[src/rtl/eb_serializer.sv]
// eb_serializer: wide-to-narrow stream serializer on the valid/ready handshake.
// Accepts one word of RATIO slices on the target side and emits 1..RATIO of
// those slices as narrow beats on the initiator side, flagging the final beat.
// A new word is accepted in the same cycle the previous word's last beat is
// consumed, so back-to-back words stream without a bubble.
// t_ready depends combinationally on i_ready; downstream must not derive
// i_ready from t_ready.
module eb_serializer #(
  parameter int DWIDTH    = 32,
  parameter int RATIO     = 4,
  parameter int MSB_FIRST = 0
) (
  input  logic                      clk,
  input  logic                      rst,
  input  logic [DWIDTH*RATIO-1:0]   t_data,
  input  logic [$clog2(RATIO):0]    t_nbeats,
  input  logic                      t_valid,
  output logic                      t_ready,
  output logic [DWIDTH-1:0]         i_data,
  output logic                      i_last,
  output logic                      i_valid,
  input  logic                      i_ready,
  output logic                      busy
);

  localparam int IDXW = $clog2(RATIO);
  localparam int NBW  = IDXW + 1;

  typedef enum logic {
    EMPTY = 1'b0,
    SEND  = 1'b1
  } state_t;

  state_t                        state_q, state_d;
  logic [IDXW-1:0]               idx_q, idx_d;
  logic [NBW-1:0]                nb_q, nb_d;
  logic [RATIO-1:0][DWIDTH-1:0]  wreg_q, wreg_d;
  logic [IDXW-1:0]               slice_sel;
  logic                          last_beat;
  logic                          t_ready_c;

  // A requested beat count of 0 or above RATIO means "the whole word".
  function automatic logic [NBW-1:0] norm_nbeats(input logic [NBW-1:0] n);
    if (n == '0 || n > NBW'(RATIO)) return NBW'(RATIO);
    return n;
  endfunction

  // Final beat of the held word; only meaningful while a word is held.
  assign last_beat = (state_q == SEND) && ({1'b0, idx_q} == nb_q - NBW'(1));

  // Map the beat index onto a slice of the held word.
  assign slice_sel = (MSB_FIRST != 0) ? IDXW'(RATIO - 1) - idx_q : idx_q;

  assign i_data  = wreg_q[slice_sel];
  assign i_last  = last_beat;
  assign busy    = i_valid;
  // t_ready is held low while reset is asserted so no word is taken then.
  assign t_ready = t_ready_c & ~rst;

  // Next-state, capture and handshake logic.
  // NOTE: every signal written here gets a default first, so no path leaves
  // one unassigned and no latch is inferred.
  always_comb begin
    state_d   = state_q;
    idx_d     = idx_q;
    nb_d      = nb_q;
    wreg_d    = wreg_q;
    i_valid   = 1'b0;
    t_ready_c = 1'b0;
    unique case (state_q)
      EMPTY: begin
        t_ready_c = 1'b1;
        if (t_valid) begin
          state_d = SEND;
          wreg_d  = t_data;
          nb_d    = norm_nbeats(t_nbeats);
          idx_d   = '0;
        end
      end
      SEND: begin
        i_valid   = 1'b1;
        t_ready_c = last_beat & i_ready;
        if (i_ready) begin
          if (!last_beat) begin
            idx_d = idx_q + IDXW'(1);
          end else if (t_valid) begin
            // Refill in the same cycle the last beat leaves: no bubble.
            wreg_d = t_data;
            nb_d   = norm_nbeats(t_nbeats);
            idx_d  = '0;
          end else begin
            state_d = EMPTY;
          end
        end
      end
      default: state_d = EMPTY;
    endcase
  end

  // State registers with synchronous active-high reset.
  // NOTE: the word register is reset too, so i_data reads zero after reset
  // and no stale slice of a discarded word can ever reappear.
  always_ff @(posedge clk) begin
    if (rst) begin
      // NOTE: non-blocking assignments keep every register update in step
      // with the clock edge, independent of statement order.
      state_q <= EMPTY;
      idx_q   <= '0;
      nb_q    <= NBW'(RATIO);
      wreg_q  <= '0;
    end else begin
      state_q <= state_d;
      idx_q   <= idx_d;
      nb_q    <= nb_d;
      wreg_q  <= wreg_d;
    end
  end

endmodule

[config.mk]
export PLATFORM = asap7
export DESIGN_NAME = eb_serializer
export DESIGN_NICKNAME = d
export VERILOG_FILES = /design/src/rtl/eb_serializer.sv
export SDC_FILE = /design/constraint.sdc
export NUM_CORES = 1
export LEC_CHECK = 0
export BUFFER_PORTS_ARGS = -buffer_cell BUFx3_ASAP7_75t_R
export CAP_MARGIN = 20
export CORE_MARGIN = 1
export CORE_UTILIZATION = 50
export CORNER = BC
export CTS_CLUSTER_SIZE = 8
export DETAILED_ROUTE_END_ITERATION = 16
export PLACE_DENSITY = 0.84
export SLEW_MARGIN = 40
export SYNTH_ARGS = -nofsm -noshare
export SYNTH_HDL_FRONTEND = slang
export SYNTH_SLANG_ARGS = --single-unit
[constraint.sdc]
# times in ps, capacitances in fF
create_clock -name clk -period 280 [get_ports clk]
set_clock_uncertainty 5 [all_clocks]
set_input_delay 0 -clock clk [delete_from_list [all_inputs] [get_ports clk]]
set_output_delay 0 -clock clk [all_outputs]
set_load 1 [all_outputs]
# [Word level (Yosys, flattened, before mapping)]
# Cells that the tools add are included.
[word_totals] ff_bits=134 word_cells=55 output_inout_bits=36 inputBits=135
[classes] n_eq_ne=5 n_reduce_logical=5 n_lt_le_gt_ge=2 add_sub_neg=2 bitwise=4 mux=30
[op_table] operator="128-bit 2-to-1 mux" count=3
[op_table] operator="128-bit case mux with 2 select lines" count=1
[op_table] operator="32-bit binary-select mux with 2-bit select" count=1
[op_table] operator="32-bit 2-to-1 mux" count=1
[op_table] operator="3-bit 2-to-1 mux" count=7
[op_table] operator="1-bit 2-to-1 mux" count=10
[op_table] operator="2-bit 2-to-1 mux" count=3
[op_table] operator="2-bit inequality test, second input constant" count=3
[op_table] operator="3-bit case mux with 2 select lines" count=1
[op_table] operator="1-bit case mux with 2 select lines" count=2
[op_table] operator="2-bit case mux with 2 select lines" count=1
[op_table] operator="4-bit AND reduction" count=1
[op_table] operator="2-bit by 3-bit == test with 1-bit output" count=1
[op_table] operator="3-bit > comparator, second input constant" count=1
[op_table] operator="3-bit logical NOT" count=1
[op_table] operator="2-bit by 3-bit less-than comparator with 1-bit output, second input constant" count=1
[op_table] operator="3-bit by 1-bit subtractor with 3-bit output, second input constant" count=1
[op_table] operator="2-bit by 1-bit adder with 2-bit output, second input constant" count=1
[op_table] operator="1-bit AND" count=2
[op_table] operator="2-bit by 1-bit inequality test with 1-bit output, second input constant" count=1
[op_table] operator="1-bit NOT" count=2
[op_table] operator="2-bit AND reduction" count=1
[op_table] operator="1-bit logical AND" count=1
[op_table] operator="1-bit logical OR" count=1

# [Logic depth before layout (Yosys ltp)]
# Gate-level depths: netlist of run 1.
[depth] word_depth=12 ltp_mapped=9 mapped_depth_nobuf=6

# [Worst setup path after synthesis of run 1]
# No wires, ideal clock.
[synth_path] path_type="reg-to-reg" start="register idx_q[0]" end="register wreg_q[89] (netlist bit)" n_path_buf=3 t_required_ps=259.8 slack_ps=51.5 setup_ps=15.2 arrival_time_ps=208.3 stages_incl_launch_ff=10 synth_period_minus_slack_ps=228.5 path_cell_list="DFFHQNx1 INVx2 OR4x1 OA21x2 AO31x2 BUFx3 BUFx6f BUFx4f NAND2x1 OA211x2"
[synth_between] elab_chain_len=4
[synth_rtl] element="start, declared" line="35" text="logic [IDXW-1:0] idx_q, idx_d;"
[synth_rtl] element="start signal, assigned" line="113" text="idx_q <= idx_d;"
[synth_rtl] element="2-bit by 3-bit == test with 1-bit output" line="49" text="assign last_beat = (state_q == SEND) && ({1'b0, idx_q} == nb_q - NBW'(1));"
[synth_rtl] element="1-bit logical AND" line="49"
[synth_rtl] element="2-bit by 1-bit inequality test with 1-bit output (no source line)"
[synth_rtl] element="2-bit AND reduction (no source line)"
[synth_rtl] element="end signal, assigned" line="115" text="wreg_q <= wreg_d;"
[synth_rtl] element="end, declared" line="37" text="logic [RATIO-1:0][DWIDTH-1:0] wreg_q, wreg_d;"
# No other way between the ends.
# A chain may end at the register's enable or synchronous reset.

# [Worst setup path after layout of run 1]
[layout_path] start="register idx_q[0]" end="output port i_data[14]"
[layout_between] elab_chain_len=2
[layout_rtl] element="32-bit binary-select mux with 2-bit select" line="54" text="assign i_data = wreg_q[slice_sel];"
[layout_rtl] element="32-bit 2-to-1 mux (not written as such)" line="54"
[layout_rtl] element="end, declared" line="19" text="output logic [DWIDTH-1:0] i_data,"
# No other way between the ends. The select of a mux whose other input is x is not followed.

==> flow_summary.toml, run 1 <==
[run_status]
status = "finished with violations"
violations = "hold timing"

[yosys]
synth-seq-cells = 134
synthArstFlopShare_pct = 0
synth_largest_area_cell = "DFFHQNx1"
syn_area_per_cell_um2 = 0.1328
synth_nets = 828
synth.area.top_cells = "DFFHQNx1 (42%), OA211x2 (20%), NAND2x1 (16%)"
yosysUniqueCellTypes = 24
synth_cells = 693
synth_top_area_share_pct = 42.45
synth_commonest_cells = "NAND2x1 (164), OA211x2 (160), DFFHQNx1 (134)"
ys.warnings.count = 1
synth_top_flop_cell = "DFFHQNx1"
syn_area_um2 = 92.06
yosysMostFrequentCell = "NAND2x1"
yosysSeqAreaShare_pct = 42.45

[global_routing]
grt_max_degree = 70
gr-total-overflow = 0
groute.usage.overall_pct = 12.33
grt_pass1_wl_um = 3799
grt_pass1_vias = 7623

[floorplan]
pin_count = 171
die_w_um = 15.57
initial_core_util_pct = 51.54
core_um2 = 178.6
rows = 49
dieHeight_um = 15.57
die_area_um2 = 242.4

[detailed_routing]
drtIter0Drc = 208
drc = 0
wl_m3_um = 1503
routed_wl_um = 2855
wl_m2_um = 890
routed-wl-m4_um = 344
vias_per_cell = 6.760
via_count = 9254
ant_nets = 0
routedWlPerCell_um = 2.085
drt_pre_antenna_iters = 4

[finish]
areaGrowthSynthToFinish_pct = 55.21
diodes = 0
final_layout_size_suffix_gt1_share_pct = 66.80
nNetsFinal = 1396

[clock_network]
h-tree-depth = 4
cts_setup_buffers = 0
cts_buffers = 17
cts_sinks = 134
clock_latency_ps = 62
cts.path.max_buffers = 2
cts_root_buf = "BUFx4"
cts_tree = "done"
clk_pin_slew_worst_paths_ps = 12

[sta]
rsz0062_at_grt = "no"
max_slew_margin_pct = 58.09
worstMarginPinSlew_ps = 134.1
holdWs_ps = -10.99
final-setup-viol-count = 0
worst_slack_ps = 7.475
setup_tns_ps = 0
fin_crit_sh_pct = 97.33
post-route-min-period_ps = 272.5
maxSlewViolCount = 0
hold_violations = 123
fmax_ghz = 3.669

[pwr]
totalPowerFinal_mw = 2.125
p_leak_nw = 94.23
power.density_nw_per_um2 = 14870
ir_drop_uv = 5526

[placed_design]
place_hpwl_um = 1502
io_buffer_count = 170
gp_congestion = 0.5782
place_ws_ps = 23.97

[worst_hold_path]
hold_path.class = "in2reg"
worst_hold_startpoint = "t_data[14]"
hold_end = "wreg_q[14]"
hold_depth = 5

[setup_path]
critPathMaxFanout = 69
r2r_end = "wreg_q[21]"
reg2reg_depth = 8
cp_data_required_time_ps = 275
crit_arrival_ps = 268
path_cells = "BUFx5, OA211x2, AO21x1, BUFx3"
crit_path_end_kind = "output port"
timing.reg2reg.setup_slack_ps = 22
cp_slowest_cell = "DFFHQNx2"
setup.worst_path.class = "reg2out"
r2r_start = "idx_q[0]"
startpoint_type = "register"
max_stage_delay_ps = 56

[job]
max-cap-violations = 0
[how the worst max path moves through the flow]
stage | start | endpoint | slack (ps) | cells past startpoint
final | idx_q[0] | i_data[14] | 7 | 4
after global routing | idx_q[1] | i_data[17] | 4 | 6
after CTS | idx_q[0] | i_data[27] | 6 | 5
after detailed placement | idx_q[0] | wreg_q[109] | 24 | 7
after global placement | idx_q[0] | wreg_q[107] | 29 | 7
after floorplan | idx_q[0] | wreg_q[89] | 52 | 9
[state kept, by name (all words and copies together) (netlist names)]
signal and count:
state_q 1, nb_q 3, idx_q 2, wreg_q 128
[layout by cell type (no fill, tap or decap), drive strengths merged]
cell and n:
NOR2 2, OA21 4, OAI21 34, OR3 5, OA211 160, AO31 2
NAND3 3, INV 41, OR4 2, AND3 5, AND2 1, OR2 35
AND5 2, BUF 641, OR5 1, AOI21 1, AO21 33, AO32 1
NAND2 164, DFFHQN 134
[logic make-up (layout without fill, tap and decap cells)]
kind of cell	after synthesis	count (layout)	synth area share, %
DFF	134	134	42.45
buffers and inverters	105	682	7.618
AOI/OAI and AO/OA	234	235	28.67
and+or+nand+nor	220	220	21.27
[final cells by class]
class                      instances  area (um^2)
clock buffer                      27        4.636
clock inverter                     2       0.1458
fill                             662        35.72
inverter                          39        1.750
multi-input combinational        455        46.20
sequential                       134        39.09
tap                               98        2.858
timing repair buffer             614        48.20
[power breakdown]
part / internal (mW) / total, mW / switching [mW]
logic: 0.326 / 0.541 / 0.215
clock network: 0.444 / 0.728 / 0.283
registers: 0.807 / 0.857 / 0.0503
[through the flow]
step	util [%]	hold WS (ps)	cells	cell area, um^2
after global routing	80.00	-13.83	1369	142.9
after global placement	59.99	16.53	919	107.1
after floorplan	-	0.3576	693	92.06
after detailed placement	59.99	16.62	919	107.1
final	80.00	-10.99	1369	142.9
after CTS	70.44	-48.05	1138	125.8
[layer usage]
layer | global-route usage, % | vias to the layer above | part of all wire [%]
M1 | - | 3544 | -
M6 | 0 | 2 | 0
M4 | 5.690 | 115 | 12
M3 | 25.30 | 729 | 53
M7 | 0 | - | 0.035
M5 | 3.695 | 2 | 4.0
M2 | 25.37 | 4862 | 31
[timing repair]
item	in CTS	in global routing
gates cloned	0	1
hold endpoints to repair	134	134
hold buffers	190	230
resized for setup	2	5
setup endpoints to repair	24	35
[critical path: cells and delay by family, from the launching register on]
| family | cells | cell delay (ps) |
|---|---|---|
| AO/OA/AOI/OAI | 2 | 65 |
| flip-flops | 1 | 56 |
| buffers and inverters | 2 | 50 |
(Power assumes the default switching activity.)
==> run 2: changes to the inputs <==
- PLACE_DENSITY: 0.84 -> 0.81
- clock period: 280 -> 330 ps (I/O delays scaled with it)
==> run 2 against run 1 <==
Net effect: the run still ends with hold timing unresolved; flip-flop and latch count did not move; die area did not move; worst setup slack improved by 21 ps; hold slack got worse by 0.57 ps; sequential power fell by 15%; critical path depth rose by 4; utilization fell by 0.42 points; sequential share of layout area rose by 0.15 points; clock power rose by 1%; critical path type is now reg2reg.
==> flow_summary.toml, run 2 (synthesis results as in run 1) <==
[run_status]
status = "finished with violations"
violations = "hold timing"

[sta]
maxSlewViolCount = 0
hold_violations = 125
final-setup-viol-count = 0
max_slew_margin_pct = 37.01
setup_tns_ps = 0
rsz0062_at_grt = "no"
worstMarginPinSlew_ps = 201.6
fin_crit_sh_pct = 91.46
fmax_ghz = 3.313
post-route-min-period_ps = 301.8
holdWs_ps = -11.56

[finish]
final_layout_size_suffix_gt1_share_pct = 66.38
largest_reg_flops = 128
fillers = 721
nNetsFinal = 1381
reg_top3 = "wreg_q: 128 flops, nb_q: 3 flops, idx_q: 2 flops"
layout_commonest_cell = "BUFx2"
stdcell_count = 1356
areaGrowthSynthToFinish_pct = 54.39
finalInstanceArea_um2 = 142.1
diodes = 0
layout_common_cells = "BUFx2 (417), BUFx3 (180), NAND2x1 (164), OA211x2 (160), DFFHQNx1 (133)"
top_register = "wreg_q"

[pwr]
internal-power_mw = 1.425
switching_share_pct = 25.62
power.switching_mw = 0.4911
ir_drop_uv = 6296
p_leak_nw = 93.49
p_comb_share_pct = 23.7
power.density_nw_per_um2 = 13490
seqPwrFrac_pct = 37.9
clkPwrFrac_pct = 38.4

[global_routing]
gr-total-overflow = 0
groute.usage.overall_pct = 11.89
grt_pass1_wl_um = 3732
grt_max_degree = 89
grt_pass1_vias = 7616

[worst_hold_path]
hold_path.class = "in2reg"
hold_depth = 5

[setup_path]
cp_top_family = "simple AND/OR/NAND/NOR gates"
crit_cells = 8
setup.worst_path.class = "reg2reg"
max_stage_delay_ps = 43
crit_buf_inv = 3
crit_path_end_kind = "register"
path_cells = "INVx1, OR5x1, OA21x2, AO31x2, BUFx6f, NAND2x1, OA211x2, BUFx2"
cp_slowest_cell = "DFFHQNx1"
cp_data_required_time_ps = 378
critPathMaxFanout = 88
crit_arrival_ps = 350
reg2reg_depth = 8
startpoint_type = "register"

[job]
max-cap-violations = 0

[clock_network]
cts_setup_buffers = 0
h-tree-depth = 4
cts_buffers = 17
postCtsHoldBufs = 190
cts_sinks = 134
clock_latency_ps = 61
cts_tree = "done"
cts_root_buf = "BUFx4"
cts.path.max_buffers = 2
clk_pin_slew_worst_paths_ps = 13
cts.repair.resized = 0

[detailed_routing]
drtIter0Drc = 213
drc = 0
ant_nets = 0
routedWlPerCell_um = 2.082
vias_per_cell = 6.740
routed_wl_um = 2823
drt_pre_antenna_iters = 4
via_count = 9140

[floorplan]
core_um2 = 178.6
die_w_um = 15.57
rows = 49
initial_core_util_pct = 51.54
pin_count = 171
die_area_um2 = 242.4
dieHeight_um = 15.57

[placed_design]
io_buffer_count = 170
placed_area_um2 = 105.8
place_hpwl_um = 1492
gp_congestion = 0.5982
dp.cells = 908
run 2: cell types whose count changed in the layout (fill, tap and decap cells not counted), sizes merged:
cell / delta
AO31: -1
INV: +5
BUF: -17
run 2: metrics by stage:
step                hold slack [ps]  power [mW]  util (%)  setup slack [ps]
CTS                          -47.68       1.828     70.31             43.44
floorplan                    0.3576      0.9607         -             101.5
finish                       -11.56       1.917     79.58             28.19
global route                 -13.61       1.952     79.58             23.17
global placement              16.17       1.048     59.26             92.91
detailed placement            16.63       1.053     59.26             79.73
run 2: power groups by stage:
stage | clock [mW] | sequential, mW | combinational, mW
4_1_cts | 0.733 | 0.726 | 0.370
3_5_place_dp | 0 | 0.742 | 0.310
5_1_grt | 0.754 | 0.729 | 0.468
6_report | 0.736 | 0.727 | 0.454
3_3_place_gp | 0 | 0.741 | 0.307
2_1_floorplan | 0 | 0.738 | 0.223
run 2: area by class of cell:
cell class / count / area [um^2] / area share (%)
sequential: 134 / 39.09 / 27.50
inverter: 39 / 1.735 / 1.221
clock buffer: 24 / 5.293 / 3.724
multi-input combinational: 454 / 45.97 / 32.35
clock inverter: 7 / 0.5978 / 0.4206
tap: 98 / 2.858 / 2.011
timing repair buffer: 600 / 46.58 / 32.78
run 2: worst min-delay path: stages:
cell and delay [ps]:
BUFx2 11, BUFx3 11, BUFx2 12, OA211x2 21, BUFx2 13
run 2: worst paths after layout:
path,to,start,slack [ps]
setup / recovery,wreg_q[19],nb_q[0],28
hold / removal,wreg_q[82],t_data[82],-12
setup reg to reg,wreg_q[19],nb_q[0],28
hold reg to reg,nb_q[2],nb_q[2],62
run 2: metal layers:
metal  routed length (um)  global-route usage (%)  vias to the layer above  share of wire (%)
M7                      0                       0                        -                  0
M6                      0                       0                        0                  0
M5                     93                   3.158                        0                3.3
M4                    320                   4.833                       94                 11
M3                   1517                   25.01                      672                 54
M2                    892                   24.70                     4861                 32
M1                      -                       -                     3513                  -
==> run 3: changes to the inputs <==
- CORE_ASPECT_RATIO: unset -> 0.6
- CORE_UTILIZATION: 50 -> 35
- PLACE_DENSITY: 0.81 -> 0.62
==> run 3 against run 2 <==
Net effect: the flow still finishes with violations (hold timing); cell count shrank 0.59%; flip-flop and latch count is the same; sequential share of layout area shrank 0.051 points; count of clock-buffer cells in the layout grew 2; final area grew 0.18%; power grew 0.74%; global-route usage shrank 2.9 points; first-iteration DRC count grew 35%; register-to-register slack gained 16 ps; largest power group unchanged.
==> flow_summary.toml, run 3 (synthesis results as in run 1) <==
[detailed_routing]
drc = 0
routed-wl-m4_um = 202
routed_wl_um = 2632
top_layer_used = "M5"
routedWlPerCell_um = 1.953
wl_m2_um = 1187
via_count = 8793
ant_nets = 0
drt_pre_antenna_iters = 4
drtIter0Drc = 288
vias_per_cell = 6.523
wl_m3_um = 1115

[clock_network]
clk_pin_slew_worst_paths_ps = 12
cts_root_buf = "BUFx4"
cts_buffers = 17
cts.repair.resized = 0
cts_sinks = 134
h-tree-depth = 4
cts.path.max_buffers = 2
clock_latency_ps = 65
cts_tree = "done"

[finish]
final_layout_size_suffix_gt1_share_pct = 66.32
layout_common_cells = "BUFx2 (416), BUFx3 (177), NAND2x1 (164), OA211x2 (160), DFFHQNx1 (133)"
diodes = 0
largest_reg_flops = 128
stdcell_count = 1348
top_register = "wreg_q"
areaGrowthSynthToFinish_pct = 54.67
nNetsFinal = 1378
reg_top3 = "wreg_q: 128 flops, nb_q: 3 flops, idx_q: 2 flops"
layout_commonest_cell = "BUFx2"

[setup_path]
max_stage_delay_ps = 68
crit_buf_inv = 2
setup.worst_path.class = "reg2out"
path_cells = "INVx1, OA211x2, AO21x1, BUFx3"
cp_data_required_time_ps = 325
critPathMaxFanout = 33
cp_slowest_cell = "INVx1"
cp_top_family = "compound AO/OA/AOI/OAI gates"
crit_arrival_ps = 284
startpoint_type = "register"
crit_path_end_kind = "output port"

[job]
max-cap-violations = 0

[sta]
post-route-min-period_ps = 288.9
final-setup-viol-count = 0
rsz0062_at_grt = "no"
holdWs_ps = -14.69
maxSlewViolCount = 0
fin_crit_sh_pct = 87.55
fmax_ghz = 3.461
hold_violations = 127
max_slew_margin_pct = 41.23
setup_tns_ps = 0
worstMarginPinSlew_ps = 188.1

[global_routing]
groute.usage.overall_pct = 9.037
grt_max_degree = 91
grt_pass1_wl_um = 3726
grt_pass1_vias = 7122
gr-total-overflow = 0

[run_status]
violations = "hold timing"
status = "finished with violations"

[placed_design]
dp.cells = 899
place_hpwl_um = 1625
io_buffer_count = 170
gp_congestion = 0.5470

[pwr]
p_leak_nw = 94.54
ir_drop_uv = 5559
power.density_nw_per_um2 = 13560

[floorplan]
die_area_um2 = 334.0
pin_count = 171
dieHeight_um = 14.56
rows = 46
die_w_um = 22.94
initial_core_util_pct = 35.47
core_um2 = 259.6

[worst_hold_path]
hold_path.class = "in2reg"
run 3: cell types whose count changed in the layout (fill, tap and decap cells not counted), sizes merged:
cell	previous run	this run
BUF	624	623
INV	46	45
run 3: layout make-up:
cell class,instances,area (um^2)
clock buffer,26,5.570
clock inverter,6,0.5249
fill,1395,117.2
inverter,39,1.735
multi-input combinational,454,45.97
sequential,134,39.09
tap,92,2.683
timing repair buffer,597,46.82
run 3: routing by layer:
| layer | track usage [%] | up-vias |
|---|---|---|
| M7 | 0 | - |
| M6 | 0 | 0 |
| M5 | 3.351 | 0 |
| M4 | 3.427 | 123 |
| M3 | 14.50 | 469 |
| M2 | 23.33 | 4693 |
| M1 | - | 3508 |
run 3: per-stage QoR:
step	hold WS, ps	power, mW	setup slack (ps)	util, %	area (um^2)
CTS	-51.59	1.861	43.99	48.26	125.3
global placement	16.54	1.056	81.20	40.61	105.4
finish	-14.69	1.931	41.08	54.86	142.4
floorplan	0.3576	0.9607	101.5	-	92.06
detailed placement	16.64	1.056	76.12	40.61	105.4
global route	-18.12	1.979	31.49	54.86	142.4
run 3: worst paths after layout:
check                                 from          to  slack [ps]  cells after the start
worst max-delay path              idx_q[1]  i_data[17]          41                      4
worst min register to register     nb_q[2]     nb_q[2]          62                      3
worst min-delay path            t_data[75]  wreg_q[75]         -15                      5
worst max register to register    idx_q[0]   wreg_q[2]          44                      7
run 3: tightest hold or removal path: cells and delay by family:
kind / cells / cell delay, ps
buf+inv: 4 / 46
compound gates: 1 / 21
run 3: what timing repair did:
action,in CTS,in global routing
endpoints found under the hold margin,134,134
hold buffers,189,226
setup buffers,0,0
setup endpoints to repair,0,0
run 3: power by group:
| part | switching [mW] | internal (mW) |
|---|---|---|
| combinational | 0.171 | 0.277 |
| clock | 0.273 | 0.485 |
| sequential | 0.0414 | 0.684 |
